`config.mk`:
```
export PLATFORM = asap7
export DESIGN_NAME = wake_sched_wheel
export DESIGN_NICKNAME = d
export VERILOG_FILES = /design/src/rtl/wake_sched_wheel_pkg.sv /design/src/rtl/wake_slot_alloc.sv /design/src/rtl/wake_sched_wheel.sv
export SDC_FILE = /design/constraint.sdc
export NUM_CORES = 1
export LEC_CHECK = 0
export BUFFER_PORTS_ARGS = -buffer_cell BUFx2_ASAP7_75t_R
export CAP_MARGIN = 20
export CELL_PAD_IN_SITES_DETAIL_PLACEMENT = 1
export CELL_PAD_IN_SITES_GLOBAL_PLACEMENT = 2
export CORE_MARGIN = 1
export CORE_UTILIZATION = 31
export CORNER = BC
export CTS_CLUSTER_SIZE = 16
export DETAILED_ROUTE_END_ITERATION = 8
export PLACE_DENSITY_LB_ADDON = 0.3
export RECOVER_POWER = 50
export SLEW_MARGIN = 15
export SYNTH_ARGS = -nofsm -noshare
export SYNTH_HDL_FRONTEND = slang
export SYNTH_HIERARCHICAL = 1
export SYNTH_MINIMUM_KEEP_SIZE = 0
export SYNTH_SLANG_ARGS = --single-unit
```
`constraint.sdc`:
```
# times in ps, capacitances in fF
create_clock -name clk -period 565 [get_ports clk]
set_clock_uncertainty 20 [all_clocks]
set_input_delay 0 -clock clk [delete_from_list [all_inputs] [get_ports clk]]
set_output_delay 0 -clock clk [all_outputs]
set_load 1 [all_outputs]
```
`src/rtl/wake_sched_wheel_pkg.sv`:
```
// Shared types and sizing for the wakeup timing wheel.
// One slot holds the two broadcast lanes that drain in the same cycle.
package wake_sched_wheel_pkg;

  localparam int PREG_W      = 6;
  localparam int LAT_W       = 3;
  localparam int WHEEL_DEPTH = 1 << LAT_W;

  typedef struct packed {
    logic              vld;
    logic [PREG_W-1:0] pd;
  } wake_lane_t;

  typedef struct packed {
    wake_lane_t [1:0] lane;
  } wake_slot_t;

endpackage

```
`src/rtl/wake_slot_alloc.sv`:
```
// Lane allocator for the two issue ports.
// Port 0 has priority; port 1 sees port 0's lane when both hit one slot.
module wake_slot_alloc
  import wake_sched_wheel_pkg::*;
(
  input  logic [1:0] occ0,
  input  logic [1:0] occ1,
  input  logic       same_slot,
  input  logic       req0,
  input  logic       req1,
  input  logic       need0,
  input  logic       need1,
  output logic       gnt0,
  output logic       gnt1,
  output logic       lane0,
  output logic       lane1
);

  logic [1:0] eff1;

  always_comb begin
    gnt0  = req0 & (~need0 | ~(&occ0));
    lane0 = occ0[0];
    eff1  = occ1;
    // pd==0 grants take no lane, so only a real port-0 allocation blocks port 1
    if (same_slot && gnt0 && need0) begin
      eff1[lane0] = 1'b1;
    end
    gnt1  = req1 & (~need1 | ~(&eff1));
    lane1 = eff1[0];
  end

endmodule

```
`src/rtl/wake_sched_wheel.sv`:
```
// Wakeup broadcast scheduler: reserves a wake-bus lane exactly lat cycles ahead
// on an 8-slot timing wheel and drains one slot per cycle onto two lanes.
module wake_sched_wheel
  import wake_sched_wheel_pkg::*;
#(
  parameter int PREG_W = wake_sched_wheel_pkg::PREG_W,
  parameter int LAT_W  = wake_sched_wheel_pkg::LAT_W
) (
  input  logic              clk,
  input  logic              rst,
  input  logic              flush,
  input  logic              iss0_vld,
  input  logic [PREG_W-1:0] iss0_pd,
  input  logic [LAT_W-1:0]  iss0_lat,
  output logic              iss0_gnt,
  input  logic              iss1_vld,
  input  logic [PREG_W-1:0] iss1_pd,
  input  logic [LAT_W-1:0]  iss1_lat,
  output logic              iss1_gnt,
  output logic              wake_vld0,
  output logic [PREG_W-1:0] wake_pd0,
  output logic              wake_vld1,
  output logic [PREG_W-1:0] wake_pd1
);

  wake_slot_t        wheel_q [WHEEL_DEPTH];
  wake_slot_t        wheel_d [WHEEL_DEPTH];
  logic [LAT_W-1:0]  hp_q, hp_d, hp_nxt;
  logic [LAT_W-1:0]  tgt0, tgt1;
  logic              wake_vld0_q, wake_vld0_d, wake_vld1_q, wake_vld1_d;
  logic [PREG_W-1:0] wake_pd0_q, wake_pd0_d, wake_pd1_q, wake_pd1_d;
  logic [1:0]        occ0, occ1;
  logic              req0, req1, need0, need1;
  logic              gnt0, gnt1, lane0, lane1;
  wake_slot_t        drain;

  assign hp_nxt = hp_q + LAT_W'(1);
  assign tgt0   = hp_q + iss0_lat;
  assign tgt1   = hp_q + iss1_lat;
  assign occ0   = {wheel_q[tgt0].lane[1].vld, wheel_q[tgt0].lane[0].vld};
  assign occ1   = {wheel_q[tgt1].lane[1].vld, wheel_q[tgt1].lane[0].vld};
  assign req0   = iss0_vld & (|iss0_lat) & ~flush & ~rst;
  assign req1   = iss1_vld & (|iss1_lat) & ~flush & ~rst;
  assign need0  = |iss0_pd;
  assign need1  = |iss1_pd;

  wake_slot_alloc u_alloc (
    .occ0      (occ0),
    .occ1      (occ1),
    .same_slot (tgt0 == tgt1),
    .req0      (req0),
    .req1      (req1),
    .need0     (need0),
    .need1     (need1),
    .gnt0      (gnt0),
    .gnt1      (gnt1),
    .lane0     (lane0),
    .lane1     (lane1)
  );

  assign iss0_gnt = gnt0;
  assign iss1_gnt = gnt1;

  // Writes land before the drain read so lat==1 reservations bypass straight out
  always_comb begin
    for (int i = 0; i < WHEEL_DEPTH; i++) begin
      wheel_d[i] = wheel_q[i];
    end
    if (gnt0 && need0) begin
      wheel_d[tgt0].lane[lane0].vld = 1'b1;
      wheel_d[tgt0].lane[lane0].pd  = iss0_pd;
    end
    if (gnt1 && need1) begin
      wheel_d[tgt1].lane[lane1].vld = 1'b1;
      wheel_d[tgt1].lane[lane1].pd  = iss1_pd;
    end
    drain            = wheel_d[hp_nxt];
    wheel_d[hp_nxt]  = '0;
    hp_d             = hp_nxt;
    wake_vld0_d      = drain.lane[0].vld;
    wake_vld1_d      = drain.lane[1].vld;
    wake_pd0_d       = drain.lane[0].vld ? drain.lane[0].pd : wake_pd0_q;
    wake_pd1_d       = drain.lane[1].vld ? drain.lane[1].pd : wake_pd1_q;
    if (flush) begin
      for (int i = 0; i < WHEEL_DEPTH; i++) begin
        wheel_d[i] = '0;
      end
      wake_vld0_d = 1'b0;
      wake_vld1_d = 1'b0;
    end
  end

  always_ff @(posedge clk) begin
    if (rst) begin
      for (int i = 0; i < WHEEL_DEPTH; i++) begin
        wheel_q[i] <= '0;
      end
      hp_q        <= '0;
      wake_vld0_q <= 1'b0;
      wake_vld1_q <= 1'b0;
      wake_pd0_q  <= '0;
      wake_pd1_q  <= '0;
    end else begin
      for (int i = 0; i < WHEEL_DEPTH; i++) begin
        wheel_q[i] <= wheel_d[i];
      end
      hp_q        <= hp_d;
      wake_vld0_q <= wake_vld0_d;
      wake_vld1_q <= wake_vld1_d;
      wake_pd0_q  <= wake_pd0_d;
      wake_pd1_q  <= wake_pd1_d;
    end
  end

  assign wake_vld0 = wake_vld0_q;
  assign wake_vld1 = wake_vld1_q;
  assign wake_pd0  = wake_pd0_q;
  assign wake_pd1  = wake_pd1_q;

endmodule

```
# Word-level counts from Yosys, hierarchy flattened
# Memories as Yosys holds them, arrays and structs flattened.
# Cells that the tools add are included.
# W data, S select, Z words.
[op_classes] addsub=3 n_lt_le_gt_ge=10 eq_ne=1 mux=42 bitwise_logic=30 n_reduce_logical=16
[ops] operator="$bwmux W112" count=4
[ops] operator="$mux W112" count=3
[ops] operator="$demux W14 S3" count=5
[ops] operator="$mux W14" count=15
[ops] operator="$and A112 B112 Y112" count=1
[ops] operator="$not A112 Y112" count=1
[ops] operator="$bmux W14 S3" count=1
[ops] operator="$demux W7 S1" count=4
[ops] operator="$mux W7" count=2
[ops] operator="$ge A4 B4 Y1 const B" count=3
[ops] operator="$lt A4 B1 Y1 const B" count=3
[ops] operator="$mux W6" count=2
[ops] operator="$not A3 Y4" count=3
[ops] operator="$reduce_or A6 Y1" count=2
[ops] operator="$or A1 B1 Y1" count=10
[ops] operator="$logic_and A1 B1 Y1" count=9
[ops] operator="$and A1 B1 Y1" count=8
[ops] operator="$add A3 B3 Y3" count=2
[ops] operator="$not A1 Y1" count=6
[ops] operator="$reduce_or A3 Y1" count=2
[ops] operator="$lt A1 B2 Y1 const B" count=2
[ops] operator="$mux W1" count=4
[ops] operator="$reduce_and A2 Y1" count=2
[ops] operator="$add A3 B1 Y3 const B" count=1
[ops] operator="6 further kinds" count=7
[word_totals] regBits=17 ram_bits=112 in_bits=23 out_inout_bits=16 wordCells=108 n_memories=1
[memory_table] memory="wheel_q" words=8 word_bits=14 read_ports=10 rd_clocked_by_memory_dff=0 write_ports=8 line_no="wake_sched_wheel.sv:26" source="wake_slot_t wheel_q [WHEEL_DEPTH];"

# Logic depth before layout (Yosys ltp)
# Gate-level depths: netlist of the first run.
# An unclocked memory read counts as a cell.
[logic_depth] word_depth=21 depth_mapped=24 ltp_nobuf=20

# Cells and area by module
# Netlist of the first run, hierarchy kept.
[modules_own_cells] mod="wake_sched_wheel" instances=1 cells_each=1043 area_each_um2=131.103 seq_area_each_um2=37.616
[modules_own_cells] mod="wake_slot_alloc" instances=1 cells_each=15 area_each_um2=1.371 seq_area_each_um2=0.000

# Least setup slack after synthesis of the first run
# No wires, ideal clock.
[synth_timing] kind="flip-flop to flip-flop" startpoint="register hp_q[1]" endpoint="register wake_pd1_q[2] (netlist: wake_pd1[2])" setup_ps=9.2 t_arrival_ps=542.2 t_required_ps=535.8 path_slack_ps=-6.4 stages_incl_launch_ff=24 n_path_buf=5 synth_period_minus_slack_ps=571.4 cell_sequence="DFFHQNx1 BUFx2 INVx1 FAx1 XNOR2x1 XNOR2x2 BUFx3 BUFx2 BUFx2 OR3x1 AO21x1 AND5x1 INVx1 INVx1 OR4x1 AND3x2 AND2x2 AND2x2 AND4x1 BUFx2 AO221x1 OA211x2 OR5x1 AO32x1"
[synth_between] word_cells_on_any_way=61 classes_between="add/sub: 3; order compare: 8; eq/ne: 1; mux: 28; bitwise: 10; reduce/logical: 10; memory: 1"
[synth_rtl] item="from (decl)" line_no="wake_sched_wheel.sv:28" source="logic [LAT_W-1:0] hp_q, hp_d, hp_nxt;"
[synth_rtl] item="from (signal assigned)" line_no="wake_sched_wheel.sv:107" source="hp_q <= hp_d;"
[synth_rtl] item="$add A3 B3 Y3 *" line_no="wake_sched_wheel.sv:38" source="assign tgt0 = hp_q + iss0_lat;"
[synth_rtl] item="$mem_v2 Z8 W14 *"
[synth_rtl] item="named net occ0[0]" line_no="wake_sched_wheel.sv:32" source="logic [1:0] occ0, occ1;"
[synth_rtl] item="branches (longest 6 deep; another with $lt A1 B2 Y1)"
[synth_rtl] item="$mux W2 *" line_no="wake_slot_alloc.sv:26" source="if (same_slot && gnt0 && need0) begin"
[synth_rtl] item="$reduce_and A2 Y1 *" line_no="wake_slot_alloc.sv:29" source="gnt1 = req1 & (~need1 | ~(&eff1));"
[synth_rtl] item="$not A1 Y1 *" line_no="wake_slot_alloc.sv:29"
[synth_rtl] item="$or A1 B1 Y1 *" line_no="wake_slot_alloc.sv:29"
[synth_rtl] item="$and A1 B1 Y1 *" line_no="wake_slot_alloc.sv:29"
[synth_rtl] item="named net iss1_gnt" line_no="wake_sched_wheel.sv:19" source="output logic iss1_gnt,"
[synth_rtl] item="$logic_and A1 B1 Y1 *" line_no="wake_sched_wheel.sv:73" source="if (gnt1 && need1) begin"
[synth_rtl] item="$mux W112 *" line_no="wake_sched_wheel.sv:73"
[synth_rtl] item="$bmux W14 S3 *" line_no="wake_sched_wheel.sv:77" source="drain = wheel_d[hp_nxt];"
[synth_rtl] item="$mux W14 (implied by the code) * (2 in a row)" line_no="wake_sched_wheel.sv:77"
[synth_rtl] item="to (signal assigned)" line_no="wake_sched_wheel.sv:111" source="wake_pd1_q <= wake_pd1_d;"
[synth_rtl] item="to (decl)" line_no="wake_sched_wheel.sv:31" source="logic [PREG_W-1:0] wake_pd0_q, wake_pd0_d, wake_pd1_q, wake_pd1_d;"
# Mark *: on every way through the listed nets, which the timed path passes. The select of a mux whose other input is x is not followed.
# A chain may end at the register's enable or synchronous reset.

# Worst setup path after layout of the first run
[layout_timing] startpoint="register hp_q[0]" endpoint="register wake_pd1_q[4] (netlist: wake_pd1[4])"
[layout_between] elab_chain_cells=21 word_cells_on_any_way=61 classes_between="add/sub: 3; order compare: 8; eq/ne: 1; mux: 28; bitwise: 10; reduce/logical: 10; memory: 1"
[layout_rtl] item="$add A3 B3 Y3 *" line_no="wake_sched_wheel.sv:38"
[layout_rtl] item="$mem_v2 Z8 W14 *"
[layout_rtl] item="named net occ0[0]" line_no="wake_sched_wheel.sv:32"
[layout_rtl] item="branches (longest 15 deep; another with $lt A1 B2 Y1)"
[layout_rtl] item="$mux W112 *" line_no="wake_sched_wheel.sv:73"
[layout_rtl] item="$bmux W14 S3 *" line_no="wake_sched_wheel.sv:77"
[layout_rtl] item="$mux W14 (implied by the code) * (2 in a row)" line_no="wake_sched_wheel.sv:77"
# Marked as above.

==> run summary, run 1 <==
run status -> complete, no violations
largest cells by area after synthesis -> DFFHQNx1, OA211x2, AO221x1, BUFx2, INVx1
Sw Share -> 0.316
gp weighted congestion -> 0.612
chip width -> 22.7 µm
post-synth top area share -> 0.284
Final HPWL DP -> 3.52 mm
M4 usage -> 0.0432
Critical Path Fanout Max -> 16
FFs w/ async S/R, synth -> 0
Tmin final -> 548 ps
initial core utilization -> 0.313
area delta synth->final -> 8.23%
commonest cells in the netlist -> DFFHQNx1, INVx1, OA211x2
Clk pwr share -> 0.409
synthesized instance count -> 1058
fmax -> 1830 MHz
ys flop type -> DFFHQNx1
Die ar. -> 514 µm²
fin crit share -> 0.969
routed len/inst -> 4.32 µm
required time worst endpoint -> 606 ps
grt M3 use -> 0.241
cell area after synthesis -> 132 µm²
crit end category -> register
root buffer cell -> BUFx4
cell internal pwr -> 667 µW
worst skew pair latency -> 65 ps
core area -> 423 µm²
clk sink count -> 129
Tot Pwr -> 975 µW
Final Max Tran Viols -> 0
Synth Register Bits -> 129
VDD IR-drop max -> 2.04 mV
Comb power frac -> 0.230
Iteration-0 DRC Markers -> 448
TritonCTS buffer count -> 17
setup TNS -> 0 ps
number of vias per cell -> 9.81
Syn Area/Cell -> 0.125 µm²
fin nets -> 1120
Setup-failing EPs final -> 0
grt total ovfl -> 0
total number of vias -> 12400
relative slew slack -> 0.463
1st-pass router iterations -> 6
H-tree depth -> 4
NetSw -> 308 µW
vias in the first global route -> 10300
ant diodes -> 0
Clock Tree Buf Depth -> 2
WL final -> 5.45 mm
Worst Path Arrival -> 589 ps
Site Rows -> 76
port bufs -> 38
die height -> 22.7 µm
Tightest Hold Check Type -> in2reg
Unique masters post-synth -> 48
MaxCap Viol Count -> 0
largest area contributor in the netlist -> DFFHQNx1
WS Path Type -> reg2reg
M2 GRT Util -> 0.298
drc violations -> 0
GRT Total Usage -> 0.126
Power Density -> 6800 mW/mm²
measured slew at the worst slew-check pin -> 172 ps
syn nets -> 1083
final hold viol count -> 0
register area share after synthesis -> 0.284
Reg power frac -> 0.361
largest net degree at the start of global routing -> 35
most common cell in the netlist -> DFFHQNx1
CTS tree -> built
Startpoint Class -> register
Yosys warning count -> 33
io pins -> 39
post-route ant nets -> 0
clk slew on worst S/H paths -> 12 ps
global-route wire length before repair -> 7.44 mm
share of layout cells above drive strength 1 -> 0.356
Most Crowded Layer GR -> M2
Leak Pwr -> 0.0939 µW
unrepaired setup endpoints after global routing -> no
cells by family after synthesis:
kind of cell,after synthesis,share of synthesized area
buffers and inverters,215,0.0970
AND/OR/NAND/NOR,356,0.263
adder cells (fa/ha/maj),2,0.00308
flip-flops,129,0.284
XOR/XNOR,13,0.0161
AO/OA/AOI/OAI,343,0.337
routing by layer:
metal	part of all wire	wire [µm]	up-vias
M1	-	-	4091
M2	0.39	2100	6989
M3	0.46	2500	1166
M4	0.12	677	120
M5	0.030	166	0
M6	0	0	0
M7	0	0	-
sequential cells by signal (all words and copies together), names as in the netlist:
signal	flops
hp_q	3
wake_pd1	6
wake_vld0	1
wake_vld1	1
wake_pd0	6
wheel_q	112
critical path, stage by stage (launching register included):
cell	delay, ps
DFFHQNx1	39
INVx1	15
AND2x2	21
FAx1	21
XNOR2x1	25
XNOR2x2	37
AND2x2	18
AO21x1	15
OR3x1	20
AND5x1	16
INVx1	28
AND3x1	30
NOR2x2	20
AND3x1	18
OA211x2	51
NAND2x2	26
AO32x1	24
AND4x1	32
NOR3x1	29
AO32x1	28
stage by stage:
step / utilization / instance area (µm²) / hold WS (ps) / cells / worst slack (ps)
2_1_floorplan: - / 132 / -0.0544 / 1058 / 7.73
3_3_place_gp: 0.317 / 134 / 23.5 / 1174 / -1.88
3_5_place_dp: 0.317 / 134 / 24.5 / 1174 / -12.8
4_1_cts: 0.339 / 143 / 0.619 / 1260 / 8.53
5_1_grt: 0.339 / 143 / 1.73 / 1260 / 7.10
6_report: 0.339 / 143 / 4.44 / 1260 / 17.3
power by group through the flow:
stage                     Sequential, µW  Combinational [µW]  Clock (µW)
after detailed placement             363                 207           0
after floorplan                      362                 170           0
after global placement               363                 207           0
after CTS                            352                 218         400
final                                352                 224         399
after global routing                 352                 228         413
timing repair:
action | in CTS | in global routing
hold buffers | 53 | 0
setup buffers | 1 | 0
pin swaps | 1 | 0
endpoints found under the hold margin | 129 | 0
endpoints found under the setup margin | 9 | 6
gates resized for setup | 0 | 2
placed cells by master, fill, tap and decap left out, types with 4 or more instances in the layout:
cell type,netlist,layout
AND2x2,44,44
AND3x1,54,55
AND4x1,46,46
AND5x1,15,15
AO21x1,25,25
AO221x1,73,73
AO31x2,12,12
AO32x1,27,27
AOI21x1,23,23
AOI221x1,8,8
BUFx10,0,16
BUFx12,0,4
BUFx2,77,98
BUFx3,14,20
BUFx4f,2,5
DFFHQNx1,129,129
INVx1,118,117
NAND2x1,56,55
NAND3x1,7,7
NOR2x1,19,18
NOR3x1,9,9
OA211x2,94,94
OA21x2,43,43
OA22x2,4,4
OA31x2,8,8
OA33x2,5,5
OAI21x1,10,10
OR2x2,12,12
OR3x1,52,53
OR4x1,25,25
OR5x1,8,8
XNOR2x2,6,6
XOR2x2,4,4
path summary, 6_finish.rpt:
kind | start | end | slack (ps) | depth (start not counted)
max | hp_q[0] | wake_pd1[4] | 17 | 19
max reg2reg | hp_q[0] | wake_pd1[4] | 17 | 19
min reg2reg | wake_pd0[5] | wake_pd0[5] | 24 | 2
min | iss1_pd[0] | wake_pd1[0] | 4 | 6
cell type report:
cell class,count,area [µm²]
clock inverters,1,0.0729
fillers,2396,280
clock buffers,31,5.25
multi-input cells,714,82.1
repair buffers,114,8.68
inverters,119,5.23
flip-flops and latches,129,37.6
well taps,152,4.43
(Power assumes the default switching activity.)
==> run 2: changes to the inputs <==
--- a/config.mk
+++ b/config.mk
@@ -9,6 +9,7 @@
 export CAP_MARGIN = 20
 export CELL_PAD_IN_SITES_DETAIL_PLACEMENT = 1
 export CELL_PAD_IN_SITES_GLOBAL_PLACEMENT = 2
+export CORE_ASPECT_RATIO = 1.2
 export CORE_MARGIN = 1
 export CORE_UTILIZATION = 31
 export CORNER = BC
==> run 2 against run 1 <==
Combinational power fell by 2%. Clock power rose by 38%. Final cell count rose by 0.79%. Critical path type unchanged. Critical endpoint is now wake_pd1[3]. Largest power group unchanged.
==> run summary, run 2 (synthesized netlist as in run 1, its figures left out) <==
Hold EP -> wheel_q[1][11] (was wake_pd1[0])
fmax -> 1830 MHz (about the same)
WL final -> 5.43 mm (was 5.45 mm)
Critical Path Fanout Max -> 17 (was 16)
VDD IR-drop max -> 2.87 mV (was 2.04 mV)
CP Launch Point -> hp_q[1] (was hp_q[0])
Worst path most repeated cell -> OA21x2
Tightest Hold Check Type -> in2reg (unchanged)
ant diodes -> 0 (unchanged)
Site Rows -> 83 (was 76)
required time worst endpoint -> 598 ps (was 606 ps)
CTS tree -> built (unchanged)
Setup-failing EPs final -> 0 (unchanged)
M2 wire length -> 2.01 mm (was 2.10 mm)
r2r startpoint -> hp_q[1] (was hp_q[0])
clk slew on worst S/H paths -> 11 ps (was 12 ps)
Buf/Inv on CP -> 3 (was 2)
share of layout cells above drive strength 1 -> 0.353 (was 0.356)
H-tree depth -> 4 (unchanged)
cell family with most CP delay -> simple AND/OR/NAND/NOR gates (unchanged)
Final Max Tran Viols -> 0 (unchanged)
port bufs -> 38 (unchanged)
io pins -> 39 (unchanged)
core area -> 421 µm² (was 423 µm²)
max reg flops -> 112 (unchanged)
Tmin final -> 546 ps (was 548 ps)
vias in the first global route -> 10400 (was 10300)
largest net degree at the start of global routing -> 49 (was 35)
clk sink count -> 129 (unchanged)
total number of vias -> 12200 (was 12400)
Clk pwr share -> 0.490 (was 0.409)
MaxCap Viol Count -> 0 (unchanged)
crit end category -> register (unchanged)
Leak Pwr -> 0.0965 µW (was 0.0939 µW)
R2R setup slack -> 19 ps (was 17 ps)
slowest CP cell -> FAx1 (was OA211x2)
routed len/inst -> 4.28 µm (was 4.32 µm)
Die ar. -> 514 µm² (about the same)
reg2reg path depth -> 17 (was 19)
commonest non-fill, non-tap cell in the layout -> DFFHQNx1 (unchanged)
1st-pass router iterations -> 4 (was 6)
area delta synth->final -> 9.87% (was 8.23%)
setup TNS -> 0 ps (unchanged)
Reg with most FFs -> wheel_q (unchanged)
capturing point of the worst reg2reg path -> wake_pd1[3] (was wake_pd1[4])
Power Density -> 7700 mW/mm² (was 6800 mW/mm²)
unrepaired setup endpoints after global routing -> no (unchanged)
CP Cell Sequence -> INVx2, FAx1, BUFx2, NAND2x1, OA21x2, AND3x1, AOI21x1, INVx1, OA21x2, AND3x2, AND2x2, NAND2x1, OR4x1, OA21x2, AO22x1, OR3x1, AO32x1 (was INVx1, AND2x2, FAx1, XNOR2x1, XNOR2x2, AND2x2, AO21x1, OR3x1, AND5x1, INVx1, AND3x1, NOR2x2, AND3x1, OA211x2, NAND2x2, AO32x1, AND4x1, NOR3x1, AO32x1)
fin crit share -> 0.966 (was 0.969)
M4 wire len -> 619 µm (was 677 µm)
Hold WS -> 1.21 ps (was 4.44 ps)
Reg power frac -> 0.315 (was 0.361)
root buffer cell -> BUFx8 (was BUFx4)
WS Path Type -> reg2reg (unchanged)
cell internal pwr -> 791 µW (was 667 µW)
Sw Share -> 0.295 (was 0.316)
chip width -> 20.9 µm (was 22.7 µm)
commonest cells after routing, fill and taps aside -> DFFHQNx1, INVx1, BUFx2, OA211x2, AO221x1 (unchanged)
NetSw -> 331 µW (was 308 µW)
Startpoint Class -> register (unchanged)
drc violations -> 0 (unchanged)
post-route ant nets -> 0 (unchanged)
WHS Path Cells -> 4 (was 6)
GRT Total Usage -> 0.125 (was 0.126)
measured slew at the worst slew-check pin -> 177 ps (was 172 ps)
worst skew pair latency -> 66 ps (was 65 ps)
Iteration-0 DRC Markers -> 455 (was 448)
die height -> 24.6 µm (was 22.7 µm)
grt total ovfl -> 0 (unchanged)
TritonCTS buffer count -> 17 (unchanged)
M3 routed WL -> 2.68 mm (was 2.50 mm)
setup bufs post-CTS -> 0 (was 1)
initial core utilization -> 0.315 (was 0.313)
fin nets -> 1116 (was 1120)
CP peak stage delay -> 78 ps (was 51 ps)
relative slew slack -> 0.447 (was 0.463)
Clock Tree Buf Depth -> 2 (unchanged)
run status -> complete, no violations (unchanged)
global-route wire length before repair -> 7.43 mm (was 7.44 mm)
Final HPWL DP -> 3.66 mm (was 3.52 mm)
final hold viol count -> 0 (unchanged)
Worst Path Arrival -> 579 ps (was 589 ps)
Comb power frac -> 0.195 (was 0.230)
number of vias per cell -> 9.64 (was 9.81)
hold_sp -> iss1_pd[4] (was iss1_pd[0])
gp weighted congestion -> 0.616 (was 0.612)
## run 2: final cells by class
| class | instances | area, µm² |
|---|---|---|
| well taps | 166 | 4.84 |
| fillers | 2405 | 276 |
| multi-input cells | 714 | 81.8 |
| clock inverters | 5 | 0.394 |
| clock buffers | 27 | 7.29 |
| repair buffers | 110 | 8.34 |
| flip-flops and latches | 129 | 37.6 |
| inverters | 119 | 5.23 |
## run 2: power by group through the flow
stage               sequential, µW  clock (µW)  combinational, µW
global placement               363           0                205
finish                         353         549                219
detailed placement             363           0                205
global route                   353         564                223
CTS                            353         551                215
floorplan                      362           0                170
## run 2: per-stage QoR
stage          cell area, µm²  worst slack (ps)  cells  total power, µW  utilization
6_report                  146              19.0   1270             1120        0.346
5_1_grt                   146              10.5   1270             1140        0.346
4_1_cts                   146              30.0   1270             1120        0.346
3_5_place_dp              134              37.3   1187              568        0.319
3_3_place_gp              134              39.1   1187              568        0.319
2_1_floorplan             132              7.73   1058              532            -
## run 2: worst max path at each step
stage / to / slack, ps / cells past startpoint
after floorplan: wake_pd1[2] / 8 / 23
after global placement: wake_pd1[4] / 39 / 18
after detailed placement: wake_pd1[5] / 37 / 18
after CTS: wake_pd1[4] / 30 / 17
after global routing: wake_pd1[3] / 10 / 18
final: wake_pd1[3] / 19 / 17
## run 2: timing repair
| action | 4_1_cts | 5_1_grt |
|---|---|---|
| hold buffers | 51 | 0 |
| hold endpoints to repair | 126 | 0 |
| gates resized for setup | 0 | 0 |
## run 2: routing by layer
metal | vias up | share of wire | track usage
M1 | 4083 | - | -
M4 | 111 | 0.11 | 0.0454
M2 | 7056 | 0.37 | 0.278
M6 | 0 | 0.00092 | 0.00134
M7 | - | 0 | 0
M5 | 2 | 0.022 | 0.0241
M3 | 987 | 0.49 | 0.257
## run 2: worst min-delay path, stage by stage
cell	delay [ps]
BUFx2	10
BUFx2	27
BUFx2	30
OA211x2	25
==> run 3: changes to the inputs <==
--- a/config.mk
+++ b/config.mk
@@ -11,7 +11,7 @@
 export CELL_PAD_IN_SITES_GLOBAL_PLACEMENT = 2
 export CORE_ASPECT_RATIO = 1.2
 export CORE_MARGIN = 1
-export CORE_UTILIZATION = 31
+export CORE_UTILIZATION = 38
 export CORNER = BC
 export CTS_CLUSTER_SIZE = 16
 export DETAILED_ROUTE_END_ITERATION = 8
==> run 3 against run 2 <==
Clock-buffer cell count unchanged. Setup slack got worse by 4.2 ps. Total power decreased by 14%. Sequential power about the same. Via count increased by 0.99%. Sequential share of layout area increased by 0.36 points. Critical path depth increased by 3. Wire length decreased by 5.4%. Core utilization increased by 7.1 points. Global-route usage increased by 1.8 points.
==> run summary, run 3 (synthesized netlist as in run 1, its figures left out) <==
run status -> complete, no violations (unchanged)
post-CTS sizing -> 0 (unchanged)
WHS Path Cells -> 6 (was 4)
Clock Tree Buf Depth -> 2 (unchanged)
DP Area -> 134 µm² (about the same)
hold_sp -> iss0_pd[2] (was iss1_pd[4])
Die ar. -> 428 µm² (was 514 µm²)
CP peak stage delay -> 52 ps (was 78 ps)
crit end category -> register (unchanged)
CTS tree -> built (unchanged)
slowest CP cell -> OA211x2 (was FAx1)
port bufs -> 38 (unchanged)
grt total ovfl -> 0 (unchanged)
commonest non-fill, non-tap cell in the layout -> DFFHQNx1 (unchanged)
fin nets -> 1126 (was 1116)
GRT Total Usage -> 0.142 (was 0.125)
global-route wire length before repair -> 7.10 mm (was 7.43 mm)
Hold EP -> wheel_q[7][9] (was wheel_q[1][11])
gp weighted congestion -> 0.624 (was 0.616)
unrepaired setup endpoints after global routing -> no (unchanged)
root buffer cell -> BUFx4 (was BUFx8)
required time worst endpoint -> 601 ps (was 598 ps)
commonest cells after routing, fill and taps aside -> DFFHQNx1, INVx1, BUFx2, OA211x2, AO221x1 (unchanged)
TritonCTS buffer count -> 17 (unchanged)
largest net degree at the start of global routing -> 36 (was 49)
io pins -> 39 (unchanged)
Setup-failing EPs final -> 0 (unchanged)
WS Path Type -> reg2reg (unchanged)
r2r startpoint -> hp_q[0] (was hp_q[1])
CP Launch Point -> hp_q[0] (was hp_q[1])
post-route ant nets -> 0 (unchanged)
reg2reg path depth -> 20 (was 17)
Hold WS -> 4.54 ps (was 1.21 ps)
Leak Pwr -> 0.0940 µW (was 0.0965 µW)
fin area -> 144 µm² (was 146 µm²)
measured slew at the worst slew-check pin -> 163 ps (was 177 ps)
MaxCap Viol Count -> 0 (unchanged)
WL final -> 5.14 mm (was 5.43 mm)
routed len/inst -> 4.07 µm (was 4.28 µm)
Worst Path Arrival -> 587 ps (was 579 ps)
relative slew slack -> 0.491 (was 0.447)
Reg with most FFs -> wheel_q (unchanged)
initial core utilization -> 0.385 (was 0.315)
setup bufs post-CTS -> 0 (unchanged)
total number of vias -> 12400 (was 12200)
Site Rows -> 75 (was 83)
hold buffers post-CTS -> 65 (was 51)
die height -> 22.5 µm (was 24.6 µm)
Iteration-0 DRC Markers -> 443 (was 455)
clk sink count -> 129 (unchanged)
VDD IR-drop max -> 2.10 mV (was 2.87 mV)
chip width -> 19.0 µm (was 20.9 µm)
setup TNS -> 0 ps (unchanged)
max reg flops -> 112 (unchanged)
Final HPWL DP -> 3.36 mm (was 3.66 mm)
share of layout cells above drive strength 1 -> 0.359 (was 0.353)
vias in the first global route -> 10600 (was 10400)
1st-pass router iterations -> 4 (unchanged)
fin crit share -> 0.974 (was 0.966)
Startpoint Class -> register (unchanged)
area delta synth->final -> 8.35% (was 9.87%)
H-tree depth -> 4 (unchanged)
fmax -> 1820 MHz (was 1830 MHz)
CP Cell Sequence -> INVx1, AND2x2, FAx1, XNOR2x1, XOR2x2, BUFx3, NAND2x1, OA21x2, AND3x1, AOI21x1, INVx1, OA21x2, AND3x2, NAND2x1, OR3x1, OR3x1, OA211x2, OA33x2, NAND3x1, AO32x1 (was INVx2, FAx1, BUFx2, NAND2x1, OA21x2, AND3x1, AOI21x1, INVx1, OA21x2, AND3x2, AND2x2, NAND2x1, OR4x1, OA21x2, AO22x1, OR3x1, AO32x1)
drc violations -> 0 (unchanged)
Tightest Hold Check Type -> in2reg (unchanged)
Final Max Tran Viols -> 0 (unchanged)
final hold viol count -> 0 (unchanged)
capturing point of the worst reg2reg path -> wake_pd0[5] (was wake_pd1[3])
core area -> 344 µm² (was 421 µm²)
Critical Path Fanout Max -> 15 (was 17)
ant diodes -> 0 (unchanged)
R2R setup slack -> 15 ps (was 19 ps)
Power Density -> 6680 mW/mm² (was 7700 mW/mm²)
clk slew on worst S/H paths -> 12 ps (was 11 ps)
worst skew pair latency -> 68 ps (was 66 ps)
number of vias per cell -> 9.78 (was 9.64)
Fill cells -> 2118 (was 2405)
Tmin final -> 550 ps (was 546 ps)
[run 3: cell types whose count changed in the layout (fill, tap and decap cells not counted), moves of 2 or more]
| cell | change |
|---|---|
| BUFx10 | +16 |
| BUFx16f | -16 |
| BUFx2 | +10 |
| BUFx24 | -2 |
| BUFx3 | -5 |
| BUFx4f | +6 |
| BUFx6f | +2 |
| INVx3 | -2 |
| INVx5 | +2 |
[run 3: layer usage]
metal	global-route usage	routed length [µm]
M7	0	0
M5	0.0333	148
M4	0.0467	715
M2	0.319	1770
M6	0	1
M3	0.293	2510
[run 3: worst max-delay path: cells and delay by family, from the launching register on]
family / cells / cell delay [ps]
flip-flops: 1 / 39
buffers and inverters: 3 / 54
AND/OR/NAND/NOR: 8 / 181
adder cells (fa/ha/maj): 1 / 20
AO/OA/AOI/OAI: 6 / 143
XOR/XNOR: 2 / 69
[run 3: cell type report]
type / count / area [µm²] / share of cell area
Multi-Input combinational cell: 714 / 82.0 / 0.571
Sequential cell: 129 / 37.6 / 0.262
Timing Repair Buffer: 120 / 9.14 / 0.0637
Inverter: 119 / 5.23 / 0.0365
Clock buffer: 27 / 4.72 / 0.0329
Tap cell: 150 / 4.37 / 0.0305
Clock inverter: 5 / 0.452 / 0.00315
[run 3: where the power goes]
group	internal (µW)	switching [µW]
Combinational	68.9	151
Clock	230	158
Sequential	350	2.05
Total	648	311
[run 3: how the worst max path moves through the flow]
stage | endpoint | slack, ps | cells after the start
2_1_floorplan | wake_pd1[2] | 8 | 23
3_3_place_gp | wake_pd0[5] | 31 | 20
3_5_place_dp | wake_pd0[0] | 26 | 20
4_1_cts | wake_pd1[4] | 33 | 19
5_1_grt | wake_pd0[5] | 4 | 20
6_report | wake_pd0[5] | 15 | 20
[run 3: stage by stage]
stage | instances | setup slack (ps) | total power, µW | util
global placement | 1167 | 31.3 | 567 | 0.388
CTS | 1264 | 32.8 | 953 | 0.417
finish | 1264 | 14.8 | 959 | 0.417
detailed placement | 1167 | 26.4 | 566 | 0.388
global route | 1264 | 3.85 | 974 | 0.417
floorplan | 1058 | 7.73 | 532 | -
